`src/rtl/generic_fifo_ext_pkg.sv`:
```
// Shared helpers for generic_fifo_ext: width calculation and modulo-DEPTH pointer increment.
package generic_fifo_ext_pkg;

    // Bits needed to index `value` items; never less than 1.
    function automatic int clog2(input int value);
        int r;
        r = 0;
        while ((1 << r) < value) r++;
        return (r < 1) ? 1 : r;
    endfunction

    // Works for any depth, not only powers of two.
    function automatic int wrap_inc(input int ptr, input int depth);
        return (ptr >= depth - 1) ? 0 : ptr + 1;
    endfunction

endpackage

```
`src/rtl/fifo_ptr_wrap.sv`:
```
// FIFO pointer with enable that wraps DEPTH-1 -> 0; exposes current and next value.
module fifo_ptr_wrap
    import generic_fifo_ext_pkg::*;
#(
    parameter int DEPTH    = 8,
    parameter int PTR_SIZE = 3
) (
    input  logic                clk,
    input  logic                reset,
    input  logic                en,
    output logic [PTR_SIZE-1:0] ptr,
    output logic [PTR_SIZE-1:0] ptr_next
);

    always_comb ptr_next = en ? PTR_SIZE'(wrap_inc(int'(ptr), DEPTH)) : ptr;

    always_ff @(posedge clk or posedge reset) begin
        if (reset) ptr <= '0;
        else       ptr <= ptr_next;
    end

endmodule

```
`src/rtl/generic_fifo_ext.sv`:
```
// Single-clock FIFO using all DEPTH entries (occupancy counter), optional FWFT read,
// almost-full/almost-empty thresholds and overflow/underflow pulses.
module generic_fifo_ext
    import generic_fifo_ext_pkg::*;
#(
    parameter int DATA_SIZE       = 32,
    parameter int DEPTH           = 8,
    parameter int FWFT            = 0,
    parameter int ALMOST_FULL_TH  = DEPTH - 1,
    parameter int ALMOST_EMPTY_TH = 1,
    localparam int PTR_SIZE       = clog2(DEPTH),
    localparam int CNT_SIZE       = clog2(DEPTH + 1)
) (
    input  logic                 clk,
    input  logic                 reset,
    input  logic                 write,
    input  logic [DATA_SIZE-1:0] data_in,
    input  logic                 read,
    output logic [DATA_SIZE-1:0] data_out,
    output logic                 full,
    output logic                 almost_full,
    output logic                 empty,
    output logic                 almost_empty,
    output logic                 overflow,
    output logic                 underflow,
    output logic [CNT_SIZE-1:0]  size
);

    localparam logic [CNT_SIZE-1:0] DEPTH_C = CNT_SIZE'(DEPTH);
    localparam logic [CNT_SIZE-1:0] AF_C    = CNT_SIZE'(ALMOST_FULL_TH);
    localparam logic [CNT_SIZE-1:0] AE_C    = CNT_SIZE'(ALMOST_EMPTY_TH);

    if (DATA_SIZE < 1 || DEPTH < 2 ||
        ALMOST_FULL_TH < 0 || ALMOST_FULL_TH > DEPTH ||
        ALMOST_EMPTY_TH < 0 || ALMOST_EMPTY_TH > DEPTH) begin : g_bad_cfg
        $error("generic_fifo_ext: DATA_SIZE/DEPTH/threshold parameters out of range");
    end

    logic [DATA_SIZE-1:0] mem [DEPTH];
    logic [PTR_SIZE-1:0]  wr_ptr, wr_next, rd_ptr, rd_next;
    logic                 wr_en, rd_en;
    logic [CNT_SIZE-1:0]  size_next;

    assign wr_en = write && !full;
    assign rd_en = read && !empty;

    always_comb size_next = size + CNT_SIZE'(wr_en) - CNT_SIZE'(rd_en);

    fifo_ptr_wrap #(.DEPTH(DEPTH), .PTR_SIZE(PTR_SIZE)) u_wr_ptr (
        .clk(clk), .reset(reset), .en(wr_en), .ptr(wr_ptr), .ptr_next(wr_next)
    );

    fifo_ptr_wrap #(.DEPTH(DEPTH), .PTR_SIZE(PTR_SIZE)) u_rd_ptr (
        .clk(clk), .reset(reset), .en(rd_en), .ptr(rd_ptr), .ptr_next(rd_next)
    );

    always_ff @(posedge clk) begin
        if (wr_en) mem[wr_ptr] <= data_in;
    end

    // Flags come from size_next so they line up with size in the same cycle.
    always_ff @(posedge clk or posedge reset) begin
        if (reset) begin
            size         <= '0;
            full         <= 1'b0;
            almost_full  <= 1'b0;
            almost_empty <= 1'b1;
            overflow     <= 1'b0;
            underflow    <= 1'b0;
        end else begin
            size         <= size_next;
            full         <= (size_next == DEPTH_C);
            almost_full  <= (size_next >= AF_C);
            almost_empty <= (size_next <= AE_C);
            overflow     <= write && full;
            underflow    <= read && empty;
        end
    end

    if (FWFT != 0) begin : g_fwft
        logic empty_q;
        // The head fetch reads memory before this edge's write lands, so a word
        // only counts as presented once it was stored on an earlier edge.
        always_ff @(posedge clk or posedge reset) begin
            if (reset) begin
                data_out <= '0;
                empty_q  <= 1'b1;
            end else begin
                data_out <= mem[rd_next];
                empty_q  <= ((size - CNT_SIZE'(rd_en)) == '0);
            end
        end
        assign empty = empty_q;
    end else begin : g_std
        always_ff @(posedge clk or posedge reset) begin
            if (reset)      data_out <= '0;
            else if (rd_en) data_out <= mem[rd_ptr];
        end
        assign empty = (size == '0);
    end

endmodule

```
`config.mk`:
```
export PLATFORM = ihp-sg13g2
export DESIGN_NAME = generic_fifo_ext
export DESIGN_NICKNAME = d
export VERILOG_FILES = /design/src/rtl/generic_fifo_ext_pkg.sv /design/src/rtl/fifo_ptr_wrap.sv /design/src/rtl/generic_fifo_ext.sv
export SDC_FILE = /design/constraint.sdc
export NUM_CORES = 1
export LEC_CHECK = 0
export BUFFER_PORTS_ARGS = -buffer_cell sg13g2_buf_2
export CAP_MARGIN = 20
export CORE_MARGIN = 20
export CORE_UTILIZATION = 45
export CTS_CLUSTER_SIZE = 8
export DETAILED_ROUTE_END_ITERATION = 10
export GPL_ROUTABILITY_DRIVEN = 0
export PLACE_DENSITY = 0.64
export SLEW_MARGIN = 15
export SYNTH_ARGS = -nofsm -noshare
export SYNTH_HDL_FRONTEND = slang
export SYNTH_HIERARCHICAL = 1
export SYNTH_SLANG_ARGS = --single-unit
```
`constraint.sdc`:
```
create_clock -name clk -period 2.4 [get_ports clk]
set_clock_uncertainty 0.05 [all_clocks]
set_input_delay 0.36 -clock clk [delete_from_list [all_inputs] [get_ports clk]]
set_output_delay 0.36 -clock clk [all_outputs]
set_load 0.01 [all_outputs]
```
# Yosys cells after proc, flatten, opt, wreduce, memory -nomap -nowiden
# Memory sizes are Yosys's and may differ from the RTL's. A register that Yosys moved wholly into a read port is not among the register bits.
# Index checks and enable logic that the tools add are counted.
# word_totals
reg_bits	15
out_inout_bits	42
mem_bits_rw	256
word_cells	29
latch_bits	0
input_bits	36
mem_count	1
rom_bits	0
# memory_table
name	words	word_bits	rd	rd_clocked_by_memory_dff	wr	line	source
mem	8	32	1	1	1	generic_fifo_ext.sv:39	logic [DATA_SIZE-1:0] mem [DEPTH];
# classes
mul	0
mux	4
order_cmp	4
n_eq_ne	1
bitwise	0
addsub	4
shifts	0
n_reduce_logical	7
div_mod_pow	0
# ops
operator	count
$add A3 B1 Y3 const B	2
$ge A3 B3 Y1 const B	2
$mux W3	2
$add A4 B1 Y4	1
$eq A4 B4 Y1 const B	1
$ge A4 B3 Y1 const B	1
$le A4 B1 Y1 const B	1
$logic_and A1 B1 Y1	4
$logic_not A4 Y1	1
$sub A4 B1 Y4	1
$logic_not A1 Y1	2
$mux W1	2

# Logic depth before layout (Yosys ltp)
# Gate-level depths: netlist (run 1).
# logic_depth
word_depth	5
depth_mapped	8
ltp_nobuf	5

# By module
# Netlist (run 1), hierarchy kept.
# modules_own_cells
module	cells_per_inst	instances	seq_area_each_um2	area_per_inst_um2
generic_fifo_ext	1076	1	14549.7	25071.4
fifo_ptr_wrap	9	2	147.0	212.3

# Worst setup path after synthesis (run 1)
# Ideal clock, no wire load.
# synth_path
kind	in2reg
startpoint	input write
endpoint	memory mem[0][0]
path_buffers	2
setup_ns	0.122
arrival_time_ns	1.139
path_slack_ns	1.089
path_stages	5
t_required_ns	2.228
cell_sequence	nand2b_2 -> buf_8 -> nor4_2 -> buf_8 -> mux2_1
# synth_between
elab_chain_len	3
# synth_rtl
item	line	source
start, declared	generic_fifo_ext.sv:16	input logic write,
$logic_and A1 B1 Y1	generic_fifo_ext.sv:44	assign wr_en = write && !full;
$mux W1	generic_fifo_ext.sv:58	if (wr_en) mem[wr_ptr] <= data_in;
$mux W1 (implied by the code)	generic_fifo_ext.sv:58	
end, declared	generic_fifo_ext.sv:39	
# Every way passes these cells.

# Worst setup path after layout (run 1)
# layout_path
startpoint	register size[1]
endpoint	register data_out[8] (read register of mem)
# layout_between
elab_chain_len	3
# layout_rtl
item	line	source
start, declared	generic_fifo_ext.sv:26	output logic [CNT_SIZE-1:0] size
start signal, assigned	generic_fifo_ext.sv:71	size <= size_next;
$logic_not A4 Y1	generic_fifo_ext.sv:99	assign empty = (size == '0);
$logic_not A1 Y1	generic_fifo_ext.sv:45	assign rd_en = read && !empty;
$logic_and A1 B1 Y1	generic_fifo_ext.sv:45	
end, declared	generic_fifo_ext.sv:19	output logic [DATA_SIZE-1:0] data_out,
# Every way passes these cells.
# A chain may end at the register's enable or synchronous reset.

==> results of run 1 <==
[critical path, stage by stage, from the launching register on]
cell and delay (ps):
dfrbpq_1 220, or4_1 260, nand2_1 220, buf_2 210
buf_2 150, buf_1 170, nand2_1 90, o21ai_1 40
[Yosys cell counts, drive strengths merged]
cell | number | area share [%]
a21oi | 9 | 0.32
o21ai | 161 | 5.7
a221oi | 1 | 0.057
inv | 10 | 0.23
nand4 | 1 | 0.043
and2 | 1 | 0.036
and4 | 1 | 0.057
nor2 | 9 | 0.30
dfrbpq | 303 | 58
nor3 | 9 | 0.43
nor2b | 1 | 0.036
and3 | 1 | 0.050
nor4 | 1 | 0.085
nand2b | 132 | 4.7
buf | 110 | 4.7
a21o | 2 | 0.10
mux2 | 258 | 18
nand2 | 39 | 1.1
xor2 | 2 | 0.11
nand3 | 3 | 0.11
or4 | 1 | 0.057
xnor2 | 6 | 0.34
mux4 | 32 | 4.8
tiehi | 1 | 0.028
[logic make-up (layout without fill, tap and decap cells)]
family	Yosys count	in the layout
xor gates and xnor gates	8	8
AOI/OAI and AO/OA	173	173
other	1	256
DFF	303	303
muxes	290	290
and+or+nand+nor	199	199
buffers and inverters	120	258
[area by class of cell]
type	count	area share (%)
flip-flops and latches	303	49.73
multi-input cells	670	31.47
clock buffers	49	6.789
tie cells	256	6.224
repair buffers	198	5.568
inverters	10	0.2006
clock inverters	1	0.01823
[worst paths after layout]
path                                          from                   endpoint  slack [ps]  depth (start not counted)
setup / recovery                 size[1]$_DFF_PP0_    data_out[8]$_DFFE_PP0P_         850                          7
hold / removal                               write         overflow$_DFF_PP0_         170                          2
setup reg to reg                 size[1]$_DFF_PP0_    data_out[8]$_DFFE_PP0P_         850                          7
hold reg to reg            data_out[9]$_DFFE_PP0P_    data_out[9]$_DFFE_PP0P_         230                          2
max in group asynchronous                    reset   data_out[12]$_DFFE_PP0P_        1380                          4
min in group asynchronous                    reset  u_rd_ptr/ptr[1]$_DFF_PP0_         270                          2
[state kept, by name (all words and copies together), names as in the netlist]
name	count
mem	256
size	4
full	1
overflow	1
almost_empty	1
u_rd_ptr/ptr	3
underflow	1
data_out	32
u_wr_ptr/ptr	3
almost_full	1
[metrics by stage]
stage / util (%) / worst slack (ps) / hold slack (ps) / total power, mW / instances
2_1_floorplan: - / 1068 / 208.2 / 15.42 / 1349
3_3_place_gp: 49.96 / 631.3 / 220.8 / 16.70 / 1437
3_5_place_dp: 49.96 / 645.7 / 224.7 / 16.83 / 1437
4_1_cts: 53.61 / 803.5 / 131.4 / 20.99 / 1487
5_1_grt: 53.61 / 697.6 / 116.7 / 21.82 / 1487
6_report: 53.61 / 848.1 / 165.1 / 20.82 / 1487
[routing by layer]
metal | GRT usage (%) | vias up | wire (um)
Metal5 | 0 | - | 6
Metal4 | 0.05019 | 2 | 275
Metal3 | 11.89 | 39 | 18890
Metal2 | 17.06 | 3728 | 22630
Metal1 | - | 4614 | -
[power by group through the flow]
stage | Sequential [mW] | Clock (mW) | Combinational, mW
after floorplan | 10.9 | 0 | 4.49
after global placement | 11.2 | 0 | 5.47
after detailed placement | 11.3 | 0 | 5.57
after CTS | 11.2 | 4.17 | 5.60
after global routing | 11.4 | 4.33 | 6.10
final | 11.2 | 4.11 | 5.52
==> flow_summary.yaml, run 1 <==
timing:
  totalNegativeSetupSlack_ps: 0
  grt_setup_unrepaired: "false"
  fmax_ghz: 0.6444
  timing.final.hold_violations: 0
  slew_violations: 0
  setup_viol: 0
  timing.slew.headroom_pct: 81.82
  drv_fanout: 0
  final.period_utilization_pct: 64.66
  final.min_clock_period_ps: 1552
  worstMarginPinSlew_ps: 455.9
synthesis:
  multiplexer_fraction_of_the_synthesized_cell_area_pct: 23.14
  synthSimpleGateAreaFrac_pct: 7.045
  syn_area_um2: 25500
  syn-instance-count: 1094
  synth-seq-area-share_pct: 58.22
  ys_types: 32
  synth_xor_area_share_pct: 0.4555
  postSynthRegisterBits: 303
  avgSynthCellArea_um2: 23.31
  synth-compound-area-share_pct: 6.206
  synth_warnings: 5
  dominant_combinational_cell_family_by_area_after_synthesis: "multiplexers"
power_and_ir_drop:
  pd_cells_nw_per_um2: 697.3
  power_report.internal_total_mw: 16.18
  total_switching_power_mw: 4.635
  power.share.clock_pct: 19.8
  comb_power_share_pct: 26.5
  register_share_of_total_power_pct: 53.7
  worst_ir_drop_vdd_mv: 8.712
  switching_share_pct: 22.27
  power.static_leakage_nw: 1821
global_routing:
  initial_antenna_violation_count: 0
  global_route.overflow_total: 0
  grt_pass1_vias: 9280
  grt.total_usage_pct: 7.122
  maximum_number_of_pins_on_one_net_before_global_route_repair: 9
  grt_pass1_wl_um: 64740
die:
  die-width_um: 278.0
  tapcell.inserted: 0
  placementRows: 62
  starting_density_pct: 45.79
  die_h_um: 278.0
  coreArea_um2: 55680
  die_area_um2: 77300
  count_of_boundary_i_o_pins: 78
worst_setup_path:
  end_kind: "flop"
  cp_data_required_time_ps: 2520
  timing.critical_path.from_type: "flop"
  critPathMaxFanout: 8
  cp_data_arrival_time_ps: 1680
  startpoint_to_endpoint_class_of_the_critical_path: "reg2reg"
clock_network:
  tritoncts: "done"
  clk_pin_slew_ps: 30
  clock-sinks: 303
  post-cts-setup-buffers: 0
  worstSkewPairLatency_ps: 300
  h_tree_depth_reported_by_cts: 3
  cts_buffer_depth: 3
  cts_hold_buffers_added: 0
  clockRootBuffer: "buf_8"
  cts_buffers: 47
  post_cts_resized: 0
detailed_routing:
  dr_total_vias: 8383
  first_iter_violations: 257
  residual_antenna_violating_net_count_after_detailed_routing: 0
  post_drt_via_cell_ratio: 5.638
  avgRoutedWirePerCell_um: 28.11
  routed_wl_um: 41800
  drc: 0
  detail_route.first_pass.iterations: 4
finish:
  num_antenna_cells: 0
  highest_count_cells_in_the_layout_ignoring_fill_and_taps: "dfrbpq_1, mux2_1, tiehi, o21ai_1, nand2b_1"
  final_cell_area_um2: 29850
  layout-area-overhead-vs-synth_pct: 17.08
  layout.cells.most_common: "dfrbpq_1"
  fin_nets: 1522
  fill_cells: 2905
  regArea_um2: 14840
  layout-drive-gt1-share_pct: 11.03
  multi_input_comb_area_um2: 9395
placement:
  portBuffers: 77
  dp_hpwl_um: 31000
  placed_cell_area_um2: 27820
status:
  status: "finished, final reports clean"
hold_path:
  min_path_type: "in2reg"
flow_run:
  cap_viol_max_count: 0
Power figures use the tool's default switching activity.
==> run 2, diff against run 1 <==
==> constraint.sdc (replaced) <==
create_clock -name clk -period 1.6 [get_ports clk]
set_clock_uncertainty 0.05 [all_clocks]
set_input_delay 0.24 -clock clk [delete_from_list [all_inputs] [get_ports clk]]
set_output_delay 0.24 -clock clk [all_outputs]
set_load 0.01 [all_outputs]
==> flow_summary.yaml, run 2 (synthesis gave the netlist of run 1 again) <==
worst_setup_path:
  cp_data_arrival_time_ps: 1580
  regToRegSetupSlack_ps: 150
  end_kind: "flop"
  worstReg2RegStart: "u_rd_ptr/ptr[0]$_DFF_PP0_"
  cp_data_required_time_ps: 1720
  cp-endpoint: "data_out[28]$_DFFE_PP0P_"
  critPathMaxFanout: 8
  setup.worst_path.start: "u_rd_ptr/ptr[0]$_DFF_PP0_"
  reg2reg_to: "data_out[28]$_DFFE_PP0P_"
  timing.reg2reg.worst_path_depth: 7
  timing.critical_path.from_type: "flop"
  startpoint_to_endpoint_class_of_the_critical_path: "reg2reg"
detailed_routing:
  dr_total_vias: 8504
  drc: 0
  detail_route.first_pass.iterations: 4
  post_drt_via_cell_ratio: 5.669
  routed_wl_um: 42340
  first_iter_violations: 229
  residual_antenna_violating_net_count_after_detailed_routing: 0
  avgRoutedWirePerCell_um: 28.22
timing:
  slew_violations: 0
  holdWs_ps: 47.91
  grt_setup_unrepaired: "false"
  setup_slack_ps: 146.4
  fmax_ghz: 0.6880
  totalNegativeSetupSlack_ps: 0
  final.period_utilization_pct: 90.85
  timing.slew.headroom_pct: 86.25
  timing.final.hold_violations: 0
  final.min_clock_period_ps: 1454
  setup_viol: 0
  drv_fanout: 0
  worstMarginPinSlew_ps: 344.9
finish:
  top_flop_regs: "mem (256), data_out (32), size (4)"
  largest_register_ff_count: 256
  num_antenna_cells: 0
  finish.utilization_pct: 54.26
  highest_count_cells_in_the_layout_ignoring_fill_and_taps: "dfrbpq_1, mux2_1, tiehi, o21ai_1, nand2b_1"
  final_cell_area_um2: 30210
  fill_cells: 2900
  largest-register: "mem"
  layout-drive-gt1-share_pct: 13.13
  stdcell_count: 1500
  layout.cells.most_common: "dfrbpq_1"
  fin_nets: 1535
  layout-area-overhead-vs-synth_pct: 18.50
clock_network:
  cts_buffers: 47
  worstSkewPairLatency_ps: 300
  cts_buffer_depth: 3
  tritoncts: "done"
  clk_pin_slew_ps: 30
  h_tree_depth_reported_by_cts: 3
  cts_hold_buffers_added: 0
  clock-sinks: 303
  clockRootBuffer: "buf_8"
  post-cts-setup-buffers: 0
  post_cts_resized: 0
status:
  status: "finished, final reports clean"
placement:
  place.detailed.instances: 1450
  portBuffers: 77
  dp_hpwl_um: 30830
  placed_cell_area_um2: 28180
  dpl_worst_slack_ps: 104.9
die:
  die_area_um2: 77300
  die-width_um: 278.0
  tapcell.inserted: 0
  placementRows: 62
  starting_density_pct: 45.79
  count_of_boundary_i_o_pins: 78
  coreArea_um2: 55680
  die_h_um: 278.0
power_and_ir_drop:
  worst_ir_drop_vdd_mv: 10.55
  p_total_mw: 31.55
  power.static_leakage_nw: 1805
  pd_cells_nw_per_um2: 1044
hold_path:
  min_path_type: "in2reg"
global_routing:
  grt.total_usage_pct: 7.199
  grt_pass1_vias: 9258
  maximum_number_of_pins_on_one_net_before_global_route_repair: 9
  grt_pass1_wl_um: 65230
  initial_antenna_violation_count: 0
  global_route.overflow_total: 0
flow_run:
  cap_viol_max_count: 0
run 2: critical path, stage by stage, from the launching register on:
cell      delay, ps
dfrbpq_1        310
buf_8           150
buf_8            70
buf_1           160
buf_1           200
o21ai_1         100
mux4_1          200
o21ai_1          80
run 2: worst min-delay path by stage:
stage	from	to	slack [ps]	cells after the start
after floorplan	u_wr_ptr/ptr[2]$_DFF_PP0_	u_wr_ptr/ptr[2]$_DFF_PP0_	210	1
after CTS	write	overflow$_DFF_PP0_	20	2
after detailed placement	data_out[17]$_DFFE_PP0P_	data_out[17]$_DFFE_PP0P_	230	2
after global placement	data_out[15]$_DFFE_PP0P_	data_out[15]$_DFFE_PP0P_	220	2
final	write	overflow$_DFF_PP0_	50	2
after global routing	write	overflow$_DFF_PP0_	4	2
run 2: routing by layer:
layer	up-vias	wire [um]	track usage (%)
Metal3	46	19020	11.86
Metal5	-	0	0
Metal1	4645	-	-
Metal2	3813	23030	17.49
Metal4	0	277	0
run 2: report_power, final:
part / switching [mW] / internal (mW)
sequential: 1.33 / 15.4
combinational: 3.55 / 5.02
clock: 2.17 / 4.03
total: 7.05 / 24.5
run 2: layout make-up:
cell class / instances / area (um2) / share of cell area [%]
flip-flops and latches: 303 / 14840 / 49.13
multi-input cells: 670 / 9395 / 31.10
clock buffers: 49 / 2027 / 6.708
repair buffers: 211 / 2025 / 6.702
tie cells: 256 / 1858 / 6.149
inverters: 10 / 59.88 / 0.1982
clock inverters: 1 / 5.443 / 0.01802
==> run 3, diff against run 2 <==
--- a/config.mk
+++ b/config.mk
@@ -7,12 +7,12 @@
 export LEC_CHECK = 0
 export BUFFER_PORTS_ARGS = -buffer_cell sg13g2_buf_2
 export CAP_MARGIN = 20
-export CORE_MARGIN = 20
 export CORE_UTILIZATION = 45
 export CTS_CLUSTER_SIZE = 8
 export DETAILED_ROUTE_END_ITERATION = 10
 export GPL_ROUTABILITY_DRIVEN = 0
 export PLACE_DENSITY = 0.64
+export SKIP_LAST_GASP = 1
 export SLEW_MARGIN = 15
 export SYNTH_ARGS = -nofsm -noshare
 export SYNTH_HDL_FRONTEND = slang
==> flow_summary.yaml, run 3 (synthesis gave the netlist of run 1 again) <==
placement:
  portBuffers: 77
  dp_hpwl_um: 30730
  placed_cell_area_um2: 28090
  dpl_worst_slack_ps: 122.4
  place.detailed.instances: 1447
detailed_routing:
  routed-wl-metal4_um: 195
  residual_antenna_violating_net_count_after_detailed_routing: 0
  wirelength_metal2_um: 22730
  routed.top_layer: "Metal5"
  first_iter_violations: 315
  drc: 0
  avgRoutedWirePerCell_um: 28.18
  post_drt_via_cell_ratio: 5.686
  dr_total_vias: 8512
  detail_route.first_pass.iterations: 4
  wl_metal3_um: 19230
  routed_wl_um: 42190
finish:
  layout-area-overhead-vs-synth_pct: 18.13
  stdcell_count: 1497
  highest_count_cells_in_the_layout_ignoring_fill_and_taps: "dfrbpq_1, mux2_1, tiehi, o21ai_1, nand2b_1"
  layout.cells.most_common: "dfrbpq_1"
  layout-drive-gt1-share_pct: 12.89
  largest-register: "mem"
  num_antenna_cells: 0
  final_cell_area_um2: 30120
  top_flop_regs: "mem (256), data_out (32), size (4)"
  finish.utilization_pct: 54.09
  fin_nets: 1532
  largest_register_ff_count: 256
worst_setup_path:
  end_kind: "flop"
  timing.critical_path.from_type: "flop"
  startpoint_to_endpoint_class_of_the_critical_path: "reg2reg"
  reg2reg_to: "data_out[30]$_DFFE_PP0P_"
  timing.reg2reg.worst_path_depth: 7
  cp_data_required_time_ps: 1740
  cp_data_arrival_time_ps: 1540
  worstReg2RegStart: "u_rd_ptr/ptr[0]$_DFF_PP0_"
  regToRegSetupSlack_ps: 200
  critPathMaxFanout: 8
timing:
  final.min_clock_period_ps: 1403
  holdWs_ps: 46.28
  setup_viol: 0
  totalNegativeSetupSlack_ps: 0
  setup_slack_ps: 196.8
  timing.final.hold_violations: 0
  slew_violations: 0
  timing.slew.headroom_pct: 88.41
  fmax_ghz: 0.7126
  worstMarginPinSlew_ps: 290.7
  drv_fanout: 0
  grt_setup_unrepaired: "false"
  final.period_utilization_pct: 87.70
global_routing:
  grt.total_usage_pct: 7.415
  global_route.overflow_total: 0
  grt_pass1_vias: 9165
  grt_pass1_wl_um: 64440
  maximum_number_of_pins_on_one_net_before_global_route_repair: 9
  initial_antenna_violation_count: 0
power_and_ir_drop:
  pd_cells_nw_per_um2: 1046
  worst_ir_drop_vdd_mv: 9.879
  power.static_leakage_nw: 1810
  p_total_mw: 31.49
die:
  die_h_um: 273.0
  die-width_um: 273.0
  count_of_boundary_i_o_pins: 78
  tapcell.inserted: 0
  die_area_um2: 74550
  placementRows: 62
  starting_density_pct: 45.79
  coreArea_um2: 55680
clock_network:
  h_tree_depth_reported_by_cts: 3
  post_cts_resized: 0
  clk_pin_slew_ps: 30
  cts_hold_buffers_added: 0
  cts_buffers: 47
  cts_buffer_depth: 3
  post-cts-setup-buffers: 0
  clock-sinks: 303
  tritoncts: "done"
  worstSkewPairLatency_ps: 310
  clockRootBuffer: "buf_8"
hold_path:
  hold_depth: 2
  worst_hold_startpoint: "write"
  hold_end: "overflow$_DFF_PP0_"
  min_path_type: "in2reg"
status:
  status: "finished, final reports clean"
flow_run:
  cap_viol_max_count: 0
[run 3: worst max path at each step]
stage / start / to / cells past startpoint
final: u_rd_ptr/ptr[0]$_DFF_PP0_ / data_out[30]$_DFFE_PP0P_ / 7
after global routing: u_rd_ptr/ptr[0]$_DFF_PP0_ / data_out[30]$_DFFE_PP0P_ / 7
after CTS: u_rd_ptr/ptr[0]$_DFF_PP0_ / data_out[30]$_DFFE_PP0P_ / 7
after detailed placement: write / mem[5][10]$_DFFE_PP_ / 7
after global placement: write / mem[5][9]$_DFFE_PP_ / 7
after floorplan: reset / almost_empty$_DFF_PP1_ / 1
[run 3: critical path: stages, from the launching register on]
cell	delay [ps]
dfrbpq_1	330
buf_2	200
buf_4	130
buf_1	160
nand2b_1	90
o21ai_1	60
mux4_1	210
o21ai_1	60
[run 3: layout make-up]
type | count | area (um2)
clock inverters | 1 | 5.443
clock buffers | 49 | 2027
inverters | 10 | 59.88
repair buffers | 208 | 1929
fillers | 2895 | 25570
flip-flops and latches | 303 | 14840
tie cells | 256 | 1858
multi-input cells | 670 | 9395
[run 3: where the power goes]
part	total, mW	internal, mW	switching (mW)
Clock	6.23	4.03	2.19
Combinational	8.49	4.95	3.54
Sequential	16.8	15.4	1.33
Total	31.5	24.4	7.06
[run 3: metal layers]
layer / track usage, % / vias to the layer above
Metal1: - / 4634
Metal3: 12.48 / 53
Metal5: 0 / -
Metal4: 0 / 5
Metal2: 17.63 / 3820
